==> src/rtl/store_buffer.sv <==
// Store buffer: FIFO of pending stores drained to data memory, with load address matching.
// Define STORE_BUF_FWD_EN to forward the youngest matching store to loads; otherwise matching loads stall.
module store_buffer #(
   parameter int DEPTH = 4
) (
   input  logic        clk,
   input  logic        reset,
   input  logic        st_valid,
   input  logic [31:0] st_addr,
   input  logic [31:0] st_data,
   input  logic [31:0] st_pc,
   output logic        st_ready,
   input  logic        ld_valid,
   input  logic [31:0] ld_addr,
   output logic        ld_hit,
   output logic [31:0] ld_data,
   output logic        ld_stall,
   input  logic        dm_ready,
   output logic        dm_we,
   output logic [31:0] dm_addr,
   output logic [31:0] dm_wd,
   output logic [31:0] dm_pc,
   output logic [$clog2(DEPTH):0] count
);

   localparam int PW = (DEPTH > 1) ? $clog2(DEPTH) : 1;
   localparam int CW = $clog2(DEPTH) + 1;

   logic [29:0]   addr_mem [DEPTH];
   logic [31:0]   data_mem [DEPTH];
   logic [31:0]   pc_mem   [DEPTH];
   logic [PW-1:0] rd_ptr;
   logic [PW-1:0] wr_ptr;
   logic [CW-1:0] cnt;

   logic          full;
   logic          empty;
   logic          push;
   logic          pop;
   logic          match_any;
   logic [31:0]   match_data;

   // Byte-offset bits of both addresses are deliberately ignored.
   wire unused_low = &{1'b0, st_addr[1:0], ld_addr[1:0]};

   assign full     = (cnt == CW'(DEPTH));
   assign empty    = (cnt == '0);
   assign st_ready = !full;
   assign push     = st_valid && !full;
   assign dm_we    = !empty && dm_ready;
   assign pop      = dm_we;
   assign count    = cnt;

   assign dm_addr  = empty ? 32'h0 : {addr_mem[rd_ptr], 2'b00};
   assign dm_wd    = empty ? 32'h0 : data_mem[rd_ptr];
   assign dm_pc    = empty ? 32'h0 : pc_mem[rd_ptr];

   always_ff @(posedge clk) begin
      if (reset) begin
         rd_ptr <= '0;
         wr_ptr <= '0;
         cnt    <= '0;
      end else begin
         if (push) wr_ptr <= wr_ptr + PW'(1);
         if (pop)  rd_ptr <= rd_ptr + PW'(1);
         case ({push, pop})
            2'b10:   cnt <= cnt + CW'(1);
            2'b01:   cnt <= cnt - CW'(1);
            default: cnt <= cnt;
         endcase
      end
   end

   // Entry storage carries no reset: occupancy is tracked by the pointers and count.
   always_ff @(posedge clk) begin
      if (!reset && push) begin
         addr_mem[wr_ptr] <= st_addr[31:2];
         data_mem[wr_ptr] <= st_data;
         pc_mem[wr_ptr]   <= st_pc;
      end
   end

   // Walk oldest to youngest so the last match seen is the youngest store.
   always_comb begin
      match_any  = 1'b0;
      match_data = 32'h0;
      for (int k = 0; k < DEPTH; k++) begin
         if ((CW'(k) < cnt) && (addr_mem[rd_ptr + PW'(k)] == ld_addr[31:2])) begin
            match_any  = 1'b1;
            match_data = data_mem[rd_ptr + PW'(k)];
         end
      end
   end

`ifdef STORE_BUF_FWD_EN
   assign ld_hit   = ld_valid && match_any;
   assign ld_data  = ld_hit ? match_data : 32'h0;
   assign ld_stall = 1'b0;
`else
   wire unused_fwd = &{1'b0, match_data};
   assign ld_hit   = 1'b0;
   assign ld_data  = 32'h0;
   assign ld_stall = ld_valid && match_any;
`endif

endmodule

==> config.mk <==
export PLATFORM = asap7
export DESIGN_NAME = store_buffer
export DESIGN_NICKNAME = d
export VERILOG_FILES = /design/src/rtl/store_buffer.sv
export SDC_FILE = /design/constraint.sdc
export NUM_CORES = 1
export LEC_CHECK = 0
export BUFFER_PORTS_ARGS = -buffer_cell BUFx3_ASAP7_75t_R
export CAP_MARGIN = 20
export CORE_ASPECT_RATIO = 2
export CORE_MARGIN = 0.5
export CORE_UTILIZATION = 48
export CORNER = TC
export DETAILED_ROUTE_END_ITERATION = 12
export PLACE_DENSITY = 0.76
export RECOVER_POWER = 100
export REMOVE_ABC_BUFFERS = 1
export SLEW_MARGIN = 25
export SYNTH_ARGS = -nofsm -noshare
export SYNTH_HDL_FRONTEND = slang
export SYNTH_SLANG_ARGS = --single-unit
==> constraint.sdc <==
# times in ps, capacitances in fF
create_clock -name clk -period 520 [get_ports clk]
set_input_delay 104 -clock clk [delete_from_list [all_inputs] [get_ports clk]]
set_output_delay 104 -clock clk [all_outputs]
set_load 1 [all_outputs]
# After elaboration in Yosys (flattened, before gate mapping)
# Memories as Yosys holds them, arrays and structs flattened. A register that Yosys moved wholly into a read port is not among the register bits.
# Cells that the tools add are included.
# W data, S select, Z words.
# classes
add_sub_neg	6
eq_ne	7
n_lt_le_gt_ge	4
muxes	16
reduce_logical	13
# ops
op	count
$eq A30 B30 Y1	4
$mux W32	3
$mux W2	6
$logic_and A1 B1 Y1	8
$lt A1 B3 Y1 const A	2
$lt A2 B3 Y1 const A	2
$mux W1	6
$pmux W3 S2	1
$add A2 B1 Y2 const B	2
$add A2 B2 Y2 const B	2
$add A3 B1 Y3 const B	1
$eq A3 B3 Y1 const B	1
$logic_not A1 Y1	3
$logic_not A3 Y1	1
$sub A3 B1 Y3 const B	1
$eq A2 B1 Y1 const B	1
$eq A2 B2 Y1 const B	1
$reduce_bool A2 Y1	1
# word_totals
output_inout_bits	135
regBits	7
input_bits	133
mem_count	3
word_cells	52
ramBits	376
# memory_table
memory	depth	width	read_ports	rd_ports_with_merged_regs	write_ports	line_no	rtl
data_mem	4	32	1	1	1	30	logic [31:0] data_mem [DEPTH];
pc_mem	4	32	1	1	1	31	logic [31:0] pc_mem [DEPTH];
addr_mem	4	30	4	1	1	29	logic [29:0] addr_mem [DEPTH];

# Longest topological paths before layout
# Gate-level depths: netlist of run 1.
# An unclocked memory read counts as a cell.
# depth
ltp_word	8
mapped_depth	12
depth_no_buf	8

# Least setup slack after synthesis of run 1
# OpenSTA, ideal clock, no wires.
# synth_path
path_type	input -> output
start	in ld_addr[16]
end	out ld_stall
setup_slack_ps	31.6
cell_stages	9
t_arrival_ps	384.4
path_buffers	1
path_cell_list	BUFx2 > INVx2 > OA211x2 > OA21x2 > OR5x1 > OR4x1 > OR5x1 > OA33x2 > AOI21x1
# synth_between
elab_chain_cells	7
# synth_rtl
item	line_no	rtl
start: declaration	14	input logic [31:0] ld_addr,
$eq A30 B30 Y1	88	if ((CW'(k) < cnt) && (addr_mem[rd_ptr + PW'(k)] == ld_addr[31:2])) begin
$logic_and A1 B1 Y1	88	
$mux W1 (3 in series)	88	
$mux W1 *	88	
$logic_and A1 B1 Y1 *	103	assign ld_stall = ld_valid && match_any;
end: declaration	17	output logic ld_stall,
# Mark *: on every way between the ends. The rest lies on a longest branch, timed or not.

==> results of run 1 <==
[metal layers]
layer	global-route usage (%)	vias to the layer above	routed length, µm
M1	-	9926	-
M2	24.00	13710	2545
M3	29.76	1565	4521
M4	2.978	346	759
M5	7.312	10	743
M6	0.02525	10	1
M7	0.6380	-	48
[cells in the mapped netlist (6+ instances only)]
library cell  number
AND3x1            24
AO32x1            15
OR4x1             19
OR2x2              6
AO21x1           513
OAI21x1           19
NOR2x1           408
BUFx3             35
XOR2x2            15
AO221x1           24
AOI211x1           7
BUFx2            221
OAI22x1           14
AND2x2           176
OR5x1             16
OA211x2          187
INVx1            223
OR3x1             24
AO22x1            12
BUFx4f             9
AOI21x1           41
DFFHQNx1         385
OA21x2           137
NAND2x1          241
XNOR2x2           69
[worst max-delay path, delay by kind of cell (launching register included)]
kind                   cells  cell delay (ps)
and+or+nand+nor            4              164
AOI/OAI and AO/OA          4              123
DFF                        1               80
buffers and inverters      2               47
[final cells by class]
| cell class | count | area (µm²) |
|---|---|---|
| Tie cell | 35 | 1.531 |
| Timing Repair Buffer | 414 | 38.64 |
| Fill cell | 3517 | 321.0 |
| Clock buffer | 28 | 7.436 |
| Inverter | 225 | 9.944 |
| Clock inverter | 7 | 1.531 |
| Sequential cell | 385 | 112.4 |
| Tap cell | 276 | 8.048 |
| Multi-Input combinational cell | 1987 | 195.6 |
[where the power goes]
group          total, W  leakage [nW]  internal [W]  switching (W)
Combinational   0.00252           222       0.00142        0.00110
Clock          0.000617          12.4      0.000307       0.000310
Sequential      0.00176          88.4       0.00144       0.000314
[state kept, by name (all words and copies together) (netlist names), named ones only]
| signal | count |
|---|---|
| addr_mem | 120 |
| pc_mem | 128 |
| count | 3 |
| rd_ptr | 2 |
| wr_ptr | 2 |
| data_mem | 128 |
[worst min-delay path by stage]
stage / startpoint / end / slack [ps] / cells past startpoint
6_report: reset / count[1] / 21 / 2
5_1_grt: reset / count[1] / 15 / 2
4_1_cts: reset / count[1] / 13 / 2
3_5_place_dp: pc_mem[2][13] / pc_mem[2][13] / 72 / 2
3_3_place_gp: addr_mem[1][20] / addr_mem[1][20] / 71 / 2
2_1_floorplan: addr_mem[1][20] / addr_mem[1][20] / 69 / 2
[timing repair]
item / CTS / global route
endpoints found under the setup margin: 25 / 54
pin swaps: 12 / 23
cloned: 1 / 0
gates resized for setup: 20 / 15
setup buffers: 4 / 0
[kinds of logic after synthesis]
logic type,count (synthesis),synth area share (%)
buffers and inverters,492,9.023
other,1,0.01294
XOR/XNOR,84,3.985
AO/OA/AOI/OAI,981,29.53
flip-flops,385,33.21
AND/OR/NAND/NOR,922,24.24
[metrics by stage]
step,utilization (%),std cells,total power (W),hold slack [ps]
3_5_place_dp,52.52,3315,0.004267,71.57
4_1_cts,54.02,3355,0.004891,13.45
5_1_grt,53.89,3357,0.005035,14.58
2_1_floorplan,-,2632,0.003806,68.52
3_3_place_gp,52.52,3315,0.004224,71.02
6_report,53.89,3357,0.004896,21.31
==> results_dict.tcl, run 1 <==
set metrics [dict create \
    critPathRequiredTime_ps 416 \
    status "finished, violations left" \
    clockRootBuffer "BUFx8" \
    postRouteAntennaNets 0 \
    fin_setup_tns_ps -564.3 \
    synth.area.top_cells "DFFHQNx1 (33%), AO21x1 (13%), NOR2x1 (11%)" \
    crit_end "ld_stall" \
    die_h_um 38.53 \
    post_drt_wl_per_cell_um 2.567 \
    leakagePower_nw 323.0 \
    pre_cts_ws_ps -9.815 \
    reg2regPathDepth 7 \
    yosysTopAreaCellShare_pct 33.21 \
    synth_top_cell_by_area "DFFHQNx1" \
    die-area_um2 761.5 \
    fp.coreArea_um2 696.2 \
    clk_pin_slew_ps 19 \
    grt.total_usage_pct 13.30 \
    max_freq_ghz 1.594 \
    via_per_inst 7.616 \
    design_area_um2 375.2 \
    layout_commonest_cell "AO21x1" \
    drc 0 \
    rows 138 \
    yosys_warnings 1 \
    first_iter_violations 672 \
    setup_viol 23 \
    layout_common_cells "AO21x1 (512), NOR2x1 (408), DFFHQNx1 (381)" \
    hold_viol_final 0 \
    syn-cell-area_um2 338.0 \
    ctsHoldBuffers 0 \
    ys_seq_elements 385 \
    min-delay-path-class "input port to flip-flop" \
    setup_slack_ps -107.2 \
    reg2reg_to "data_mem[0][3]" \
    area_growth_pct 10.98 \
    cts_tree "built" \
    tightest_slew_ps 439.9 \
    grt_pass1_vias 24250 \
    r2r_setup_slack_ps -3 \
    cpMostUsedCell "OR5x1" \
    hpwl_um 6556 \
    slew_headroom_pct -37.46 \
    wirelength_um 8619 \
    port_buffers 228 \
    numCtsBuffers 20 \
    cp.arrival_ps 523 \
    rsz0062_at_grt "yes" \
    fin_worst_skew_ps 10.74 \
    cts_max_path_buffers 3 \
    path_max_fanout 19 \
    ir_worst_vdd_uv 3857 \
    synthFlopType "DFFHQNx1" \
    cap_violations 0 \
    violations "slew limit, setup timing" \
    path_class "flip-flop to primary output" \
    period_share_pct 120.6 \
    insertion_delay_ps 94 \
    path_cells "BUFx12f, NAND2x1, OA211x2, OA21x2, OR5x1, OR5x1, OR5x1, OA33x2, AOI21x1, BUFx3" \
    ys_seq_area_share_pct 33.21 \
    ys_async_sr_fraction_pct 0 \
    cp_slowest_cell "DFFHQNx3" \
    ios 268 \
    gp_congestion 0.6587 \
    postSynthCellCount 2865 \
    endpoint_kind "primary output" \
    drive_gt1_share_pct 34.57 \
    placed_area_um2 365.6 \
    period_minus_slack_ps 627.2 \
    vias 25570 \
    cts.sinks 385 \
    fin_nets 3201 \
    slew_violations 104 \
    dr.pass1.iters 5 \
    grt_max_degree 94 \
    slowest_delay_ps 80 \
    start_util_pct 48.56 \
    synth_cell_type_count 37 \
    grt_first_pass_wirelength_um 12810 \
    worstReg2RegStart "count[0]" \
    die-width_um 19.76 \
    syn_area_per_cell_um2 0.1180 \
    pwr_density_cell_nw_per_um2 13050 \
    start_kind "flip-flop" \
    grt_overflow_total 0 \
    htree_levels 1 \
    diodes 0 \
]
No activity file was read; power rests on OpenSTA's default activity.
==> run 2, diff against run 1 <==
Settings changed: ABC_AREA set to 1, PLACE_DENSITY 0.76 to 0.75.
==> run 2 against run 1 <==
Net effect:
- the run still ends with slew limit, setup timing unresolved
- wire length rose by 9.6%
- cell count rose by 16%
- via count rose by 12%
- combinational power fell by 17%
- critical path depth rose by 6
- synthesized cell count rose by 21%
- design area rose by 15%
- non-clock buffer count fell by 49
- sequential share of layout area fell by 3.9 points
- clock power rose by 4.9%
- critical endpoint unchanged
==> results_dict.tcl, run 2 <==
set metrics [dict create \
    endpoint_kind "primary output" \
    ys_seq_area_share_pct 28.51 \
    hpwl_um 6665 \
    cpLargestDelayFamily "simple AND/OR/NAND/NOR gates" \
    synth.area.top_cells "DFFHQNx1 (29%), NOR2x1 (19%), AO21x1 (15%)" \
    syn_area_per_cell_um2 0.1138 \
    syn-cell-area_um2 393.8 \
    start_kind "flip-flop" \
    numCtsBuffers 21 \
    whs_ps 24.55 \
    hold_viol_final 0 \
    area_growth_pct 9.337 \
    die-width_um 21.25 \
    yosysTopAreaCellShare_pct 28.51 \
    path_cells "BUFx6f, BUFx6f, BUFx16f, AND2x4, NOR2x2, NOR2x1, OAI21x1, NAND2x1, NOR2x1, NAND2x1, NOR2x1, NAND2x1, NOR2x1, NOR2x1, AOI21x1, BUFx3" \
    setup_viol 1 \
    finalNonFillerCells 3883 \
    htree_levels 1 \
    cts_max_path_buffers 3 \
    pre_cts_ws_ps 10.88 \
    synth_cell_type_count 25 \
    grt_pass1_vias 26740 \
    fillers 4269 \
    grt_max_degree 127 \
    min-delay-path-class "input port to flip-flop" \
    vias 28680 \
    cts_tree "built" \
    insertion_delay_ps 97 \
    clk_pin_slew_ps 23 \
    slowest_delay_ps 96 \
    cts.sinks 385 \
    grt_first_pass_wirelength_um 14090 \
    grt.total_usage_pct 12.57 \
    cpMostUsedCell "NOR2x1" \
    reg_top3 "data_mem (128), pc_mem (128), addr_mem (120)" \
    synthFlopType "DFFHQNx1" \
    path_max_fanout 27 \
    die_h_um 41.51 \
    postRouteAntennaNets 0 \
    dr.pass1.iters 4 \
    max_freq_ghz 1.685 \
    synth_common_cells "NOR2x1 (859), AO21x1 (660), DFFHQNx1 (385), NAND2x1 (365), OAI21x1 (279)" \
    period_minus_slack_ps 593.4 \
    fin_nets 3704 \
    rows 149 \
    pwr_density_cell_nw_per_um2 10090 \
    drive_gt1_share_pct 15.84 \
    drc 0 \
    fp.coreArea_um2 812.5 \
    period_share_pct 114.1 \
    rsz0062_at_grt "yes" \
    critPathRequiredTime_ps 416 \
    wirelength_um 9448 \
    start_util_pct 48.47 \
    yosys_warnings 1 \
    status "finished, violations left" \
    clockRootBuffer "BUFx8" \
    cp_num_buf_inv 4 \
    gp_congestion 0.6015 \
    layout_common_cells "NOR2x1 (848), AO21x1 (660), DFFHQNx1 (381)" \
    synthXorXnorAreaFrac_pct 0.2036 \
    post_drt_wl_per_cell_um 2.433 \
    ios 268 \
    fin_worst_skew_ps 11.56 \
    ir_worst_vdd_uv 4676 \
    leakagePower_nw 349.0 \
    violations "slew limit, setup timing" \
    layout_commonest_cell "NOR2x1" \
    path_class "flip-flop to primary output" \
    synth_comb_area_leader "compound AO/OA/AOI/OAI gates" \
    ys_async_sr_fraction_pct 0 \
    port_buffers 228 \
    cap_violations 0 \
    synth_most_common_cell "NOR2x1" \
    slew_headroom_pct -37.81 \
    via_per_inst 7.387 \
    ctsHoldBuffers 0 \
    final_util_pct 53.00 \
    slew_violations 71 \
    ys_seq_elements 385 \
    fin_setup_tns_ps -73.37 \
    cp_slowest_cell "DFFHQNx3" \
    die-area_um2 882.1 \
    diodes 0 \
    cp.arrival_ps 489 \
    placed_cells 3816 \
    setup_slack_ps -73.37 \
    postSynthCellCount 3461 \
    synth_top_cell_by_area "DFFHQNx1" \
    synth_compound_area_share_pct 32.67 \
    synthAdderAreaFrac_pct 0 \
    first_iter_violations 457 \
    yosys.area_share.simple_pct 30.45 \
    grt_overflow_total 0 \
    tightest_slew_ps 441.0 \
]
-- run 2: cell types whose count changed after synthesis, sizes merged, moves of 35 or more --
cell	previous run	this run
AO21	513	660
INV	225	171
NAND2	241	366
OA21	137	74
AOI211	7	42
OA211	187	1
AOI21	41	199
AND2	176	41
XNOR2	69	1
NOR2	408	859
BUF	267	312
OAI21	19	279
-- run 2: repair_timing --
| item | CTS | global route |
|---|---|---|
| setup buffers | 12 | 7 |
| endpoints found under the setup margin | 47 | 68 |
| cloned | 6 | 4 |
| pin swaps | 37 | 37 |
| resized for setup | 59 | 35 |
-- run 2: cell type report --
class | count | area, µm² | area share, %
tie | 35 | 1.531 | 0.3555
tap | 298 | 8.690 | 2.018
sequential | 385 | 112.4 | 26.10
timing repair buffer | 365 | 38.75 | 9.000
inverter | 171 | 7.655 | 1.778
clock inverter | 11 | 3.208 | 0.7450
clock buffer | 26 | 6.882 | 1.598
multi-input combinational | 2592 | 251.5 | 58.40
-- run 2: through the flow --
| step | area, µm² | total power, W |
|---|---|---|
| global placement | 412.5 | 0.003632 |
| floorplan | 370.7 | 0.003539 |
| global route | 430.6 | 0.004491 |
| CTS | 428.0 | 0.004324 |
| detailed placement | 412.5 | 0.003649 |
| finish | 430.6 | 0.004345 |
-- run 2: kinds of logic (layout without fill, tap and decap cells) --
kind of cell    after synthesis  after routing
other cells                   1             35
compound gates             1256           1256
buf+inv                     483            573
flops                       385            385
xor+xnor                      5              5
simple gates               1331           1331
-- run 2: path summary, 6_finish.rpt --
path	startpoint	to	slack, ps	depth (start not counted)
worst max-delay path	rd_ptr[0]	ld_stall	-73	16
worst min-delay path	st_data[19]	data_mem[3][19]	25	2
worst max register to register	count[0]	pc_mem[3][19]	17	7
worst min register to register	data_mem[3][25]	data_mem[3][25]	71	2
-- run 2: layer usage --
| metal | vias up | track usage (%) | wire length [µm] |
|---|---|---|---|
| M6 | 0 | 0 | 0 |
| M7 | - | 0 | 0 |
| M4 | 172 | 2.706 | 842 |
| M5 | 0 | 3.338 | 366 |
| M2 | 15750 | 24.28 | 3005 |
| M1 | 11460 | - | - |
| M3 | 1306 | 29.87 | 5233 |
-- run 2: power breakdown --
group | leakage, nW | internal (W) | total (W) | switching, W
clock network | 13.0 | 0.000298 | 0.000647 | 0.000348
registers | 88.4 | 0.00133 | 0.00161 | 0.000273
logic | 248 | 0.000947 | 0.00209 | 0.00115
==> run 3, diff against run 2 <==
Settings changed: CORE_ASPECT_RATIO 2 to unset.
==> run 3 against run 2 <==
Net effect:
- the flow finishes with violations (capacitance limit, slew limit, setup timing)
- combinational power increased by 3%
- clock-buffer cell count increased by 15
- design area increased by 1.0%
- register-to-register slack got worse by 22 ps
- utilization increased by 0.73 points
- total power increased by 3.2%
- via count increased by 2.0%
- die area decreased by 0.39%
- critical path depth decreased by 4
- worst setup slack got worse by 15 ps
- cell count decreased by 0.72%
- critical path type unchanged
- largest cell class unchanged
- largest power group unchanged
- highest routed layer is now M6
==> results_dict.tcl, run 3 (synthesis gave the netlist of run 2 again) <==
set metrics [dict create \
    start_kind "flip-flop" \
    finalPower_w 0.004484 \
    period_share_pct 117.0 \
    leakagePower_nw 361.1 \
    diodes 0 \
    path_max_fanout 90 \
    postRouteAntennaNets 0 \
    routedLengthm2_um 3454 \
    hold_viol_final 0 \
    seqPwrFrac_pct 35.9 \
    die-area_um2 878.7 \
    grt_first_pass_wirelength_um 13980 \
    period_minus_slack_ps 608.2 \
    die-width_um 29.64 \
    fin_worst_skew_ps 10.35 \
    grt_max_degree 113 \
    cts_max_path_buffers 3 \
    post_drt_wl_per_cell_um 2.418 \
    hold_start "st_pc[24]" \
    layout_commonest_cell "NOR2x1" \
    p_int_w 0.002709 \
    via_per_inst 7.589 \
    whs_ps 19.63 \
    fin_setup_tns_ps -122.1 \
    ctsHoldBuffers 0 \
    path_class "flip-flop to primary output" \
    endpoint_kind "primary output" \
    area_growth_pct 10.48 \
    p_sw_w 0.001774 \
    grt_overflow_total 0 \
    slew_violations 355 \
    pwr-share-clk_pct 16.0 \
    cap_violations 2 \
    dr.pass1.iters 4 \
    hold_end "pc_mem[3][24]" \
    drive_gt1_share_pct 16.70 \
    ir_worst_vdd_uv 4497 \
    drc 0 \
    ios 268 \
    worstReg2RegStart "count[0]" \
    violations "capacitance limit, slew limit, setup timing" \
    hold_depth 2 \
    wirelength_um 9322 \
    min-delay-path-class "input port to flip-flop" \
    p_comb_share_pct 48.1 \
    final_util_pct 53.73 \
    reg2regPathDepth 8 \
    fin_nets 3707 \
    insertion_delay_ps 101 \
    tightest_slew_ps 391.0 \
    layout_common_cells "NOR2x1 (843), AO21x1 (660), DFFHQNx1 (381)" \
    reg2reg_to "data_mem[1][21]" \
    cp.arrival_ps 504 \
    fp.coreArea_um2 809.8 \
    rsz0062_at_grt "yes" \
    reg_top3 "data_mem (128), pc_mem (128), addr_mem (120)" \
    slew_headroom_pct -22.17 \
    cts.sinks 385 \
    vias 29250 \
    m3_length_um 4488 \
    die_h_um 29.64 \
    r2r_setup_slack_ps -5 \
    first_iter_violations 508 \
    gp_congestion 0.5744 \
    clk_pin_slew_ps 20 \
    grt_pass1_vias 26060 \
    setup_viol 12 \
    pwr_density_cell_nw_per_um2 10300 \
    port_buffers 228 \
    clockRootBuffer "BUFx8" \
    status "finished, violations left" \
    max_freq_ghz 1.644 \
    start_util_pct 48.63 \
    htree_levels 1 \
    rows 105 \
    cts_tree "built" \
    setup_slack_ps -88.23 \
    hpwl_um 6025 \
    pre_cts_ws_ps 31.82 \
    critPathRequiredTime_ps 416 \
    p_sw_share_pct 39.57 \
    numCtsBuffers 24 \
    dr_wl_m4_um 1066 \
    grt.total_usage_pct 12.26 \
]
==> run 3: cell types whose count changed in the layout (fill, tap and decap cells not counted), moves of 3 or more <==
cell,previous run,this run
BUFx10,6,9
BUFx12f,13,27
BUFx16f,24,34
BUFx2,43,58
BUFx3,257,234
BUFx4f,8,12
BUFx6f,33,23
NAND2x1,345,326
NAND2x2,21,40
NOR2x1,848,843
NOR2x2,11,16
==> run 3: stage by stage <==
| stage | instances | cell area [µm²] |
|---|---|---|
| 2_1_floorplan | 3183 | 370.7 |
| 3_3_place_gp | 3744 | 408.5 |
| 3_5_place_dp | 3744 | 408.5 |
| 4_1_cts | 3828 | 430.7 |
| 5_1_grt | 3855 | 435.1 |
| 6_report | 3855 | 435.1 |
==> run 3: routing by layer <==
| layer | vias to the layer above | GRT usage [%] | share of wire, % |
|---|---|---|---|
| M1 | 11470 | - | - |
| M2 | 15910 | 29.34 | 37 |
| M3 | 1670 | 24.85 | 48 |
| M4 | 203 | 2.934 | 11 |
| M5 | 2 | 2.407 | 3.3 |
| M6 | 0 | 0 | 0.021 |
| M7 | - | 0 | 0 |
==> run 3: worst max path at each step <==
stage	startpoint	end	slack [ps]	cells past startpoint
after floorplan	rd_ptr[0]	ld_stall	-2033	13
final	flip-flop	ld_stall	-88	12
after global placement	rd_ptr[0]	ld_stall	25	15
after global routing	flip-flop	ld_stall	-82	12
after CTS	rd_ptr[0]	ld_stall	-56	16
after detailed placement	rd_ptr[0]	ld_stall	32	15
==> run 3: timing repair <==
item	CTS	global route
setup buffers	22	16
resized for setup	117	57
pin swaps	33	77
endpoints found under the hold margin	0	0
setup endpoints to repair	65	60
gates cloned	18	10
==> run 3: power groups by stage <==
stage,Combinational (W),Sequential [W],Clock (W)
after CTS,0.00210,0.00161,0.000723
after detailed placement,0.00199,0.00163,0
after floorplan,0.00187,0.00167,0
after global routing,0.00225,0.00163,0.000750
after global placement,0.00197,0.00163,0
final,0.00216,0.00161,0.000716
==> run 3: final cells by class <==
type | count | area [µm²]
clock buffer | 41 | 9.521
tap | 263 | 7.669
inverter | 171 | 7.698
sequential | 385 | 112.4
tie | 35 | 1.531
timing repair buffer | 365 | 42.38
fill | 4287 | 374.8
clock inverter | 3 | 0.9769
multi-input combinational | 2592 | 252.9
==> run 3: critical path, cell delays in order (launching register included) <==
cell      delay (ps)
DFFHQNx3          78
BUFx10            48
NAND3x1           65
AOI21x1           21
NOR2x1            18
NOR2x1            15
NAND2x1           15
NOR2x1            14
NAND2x1           13
NOR2x1            15
NOR2x1            13
AOI21x1           13
BUFx3             21
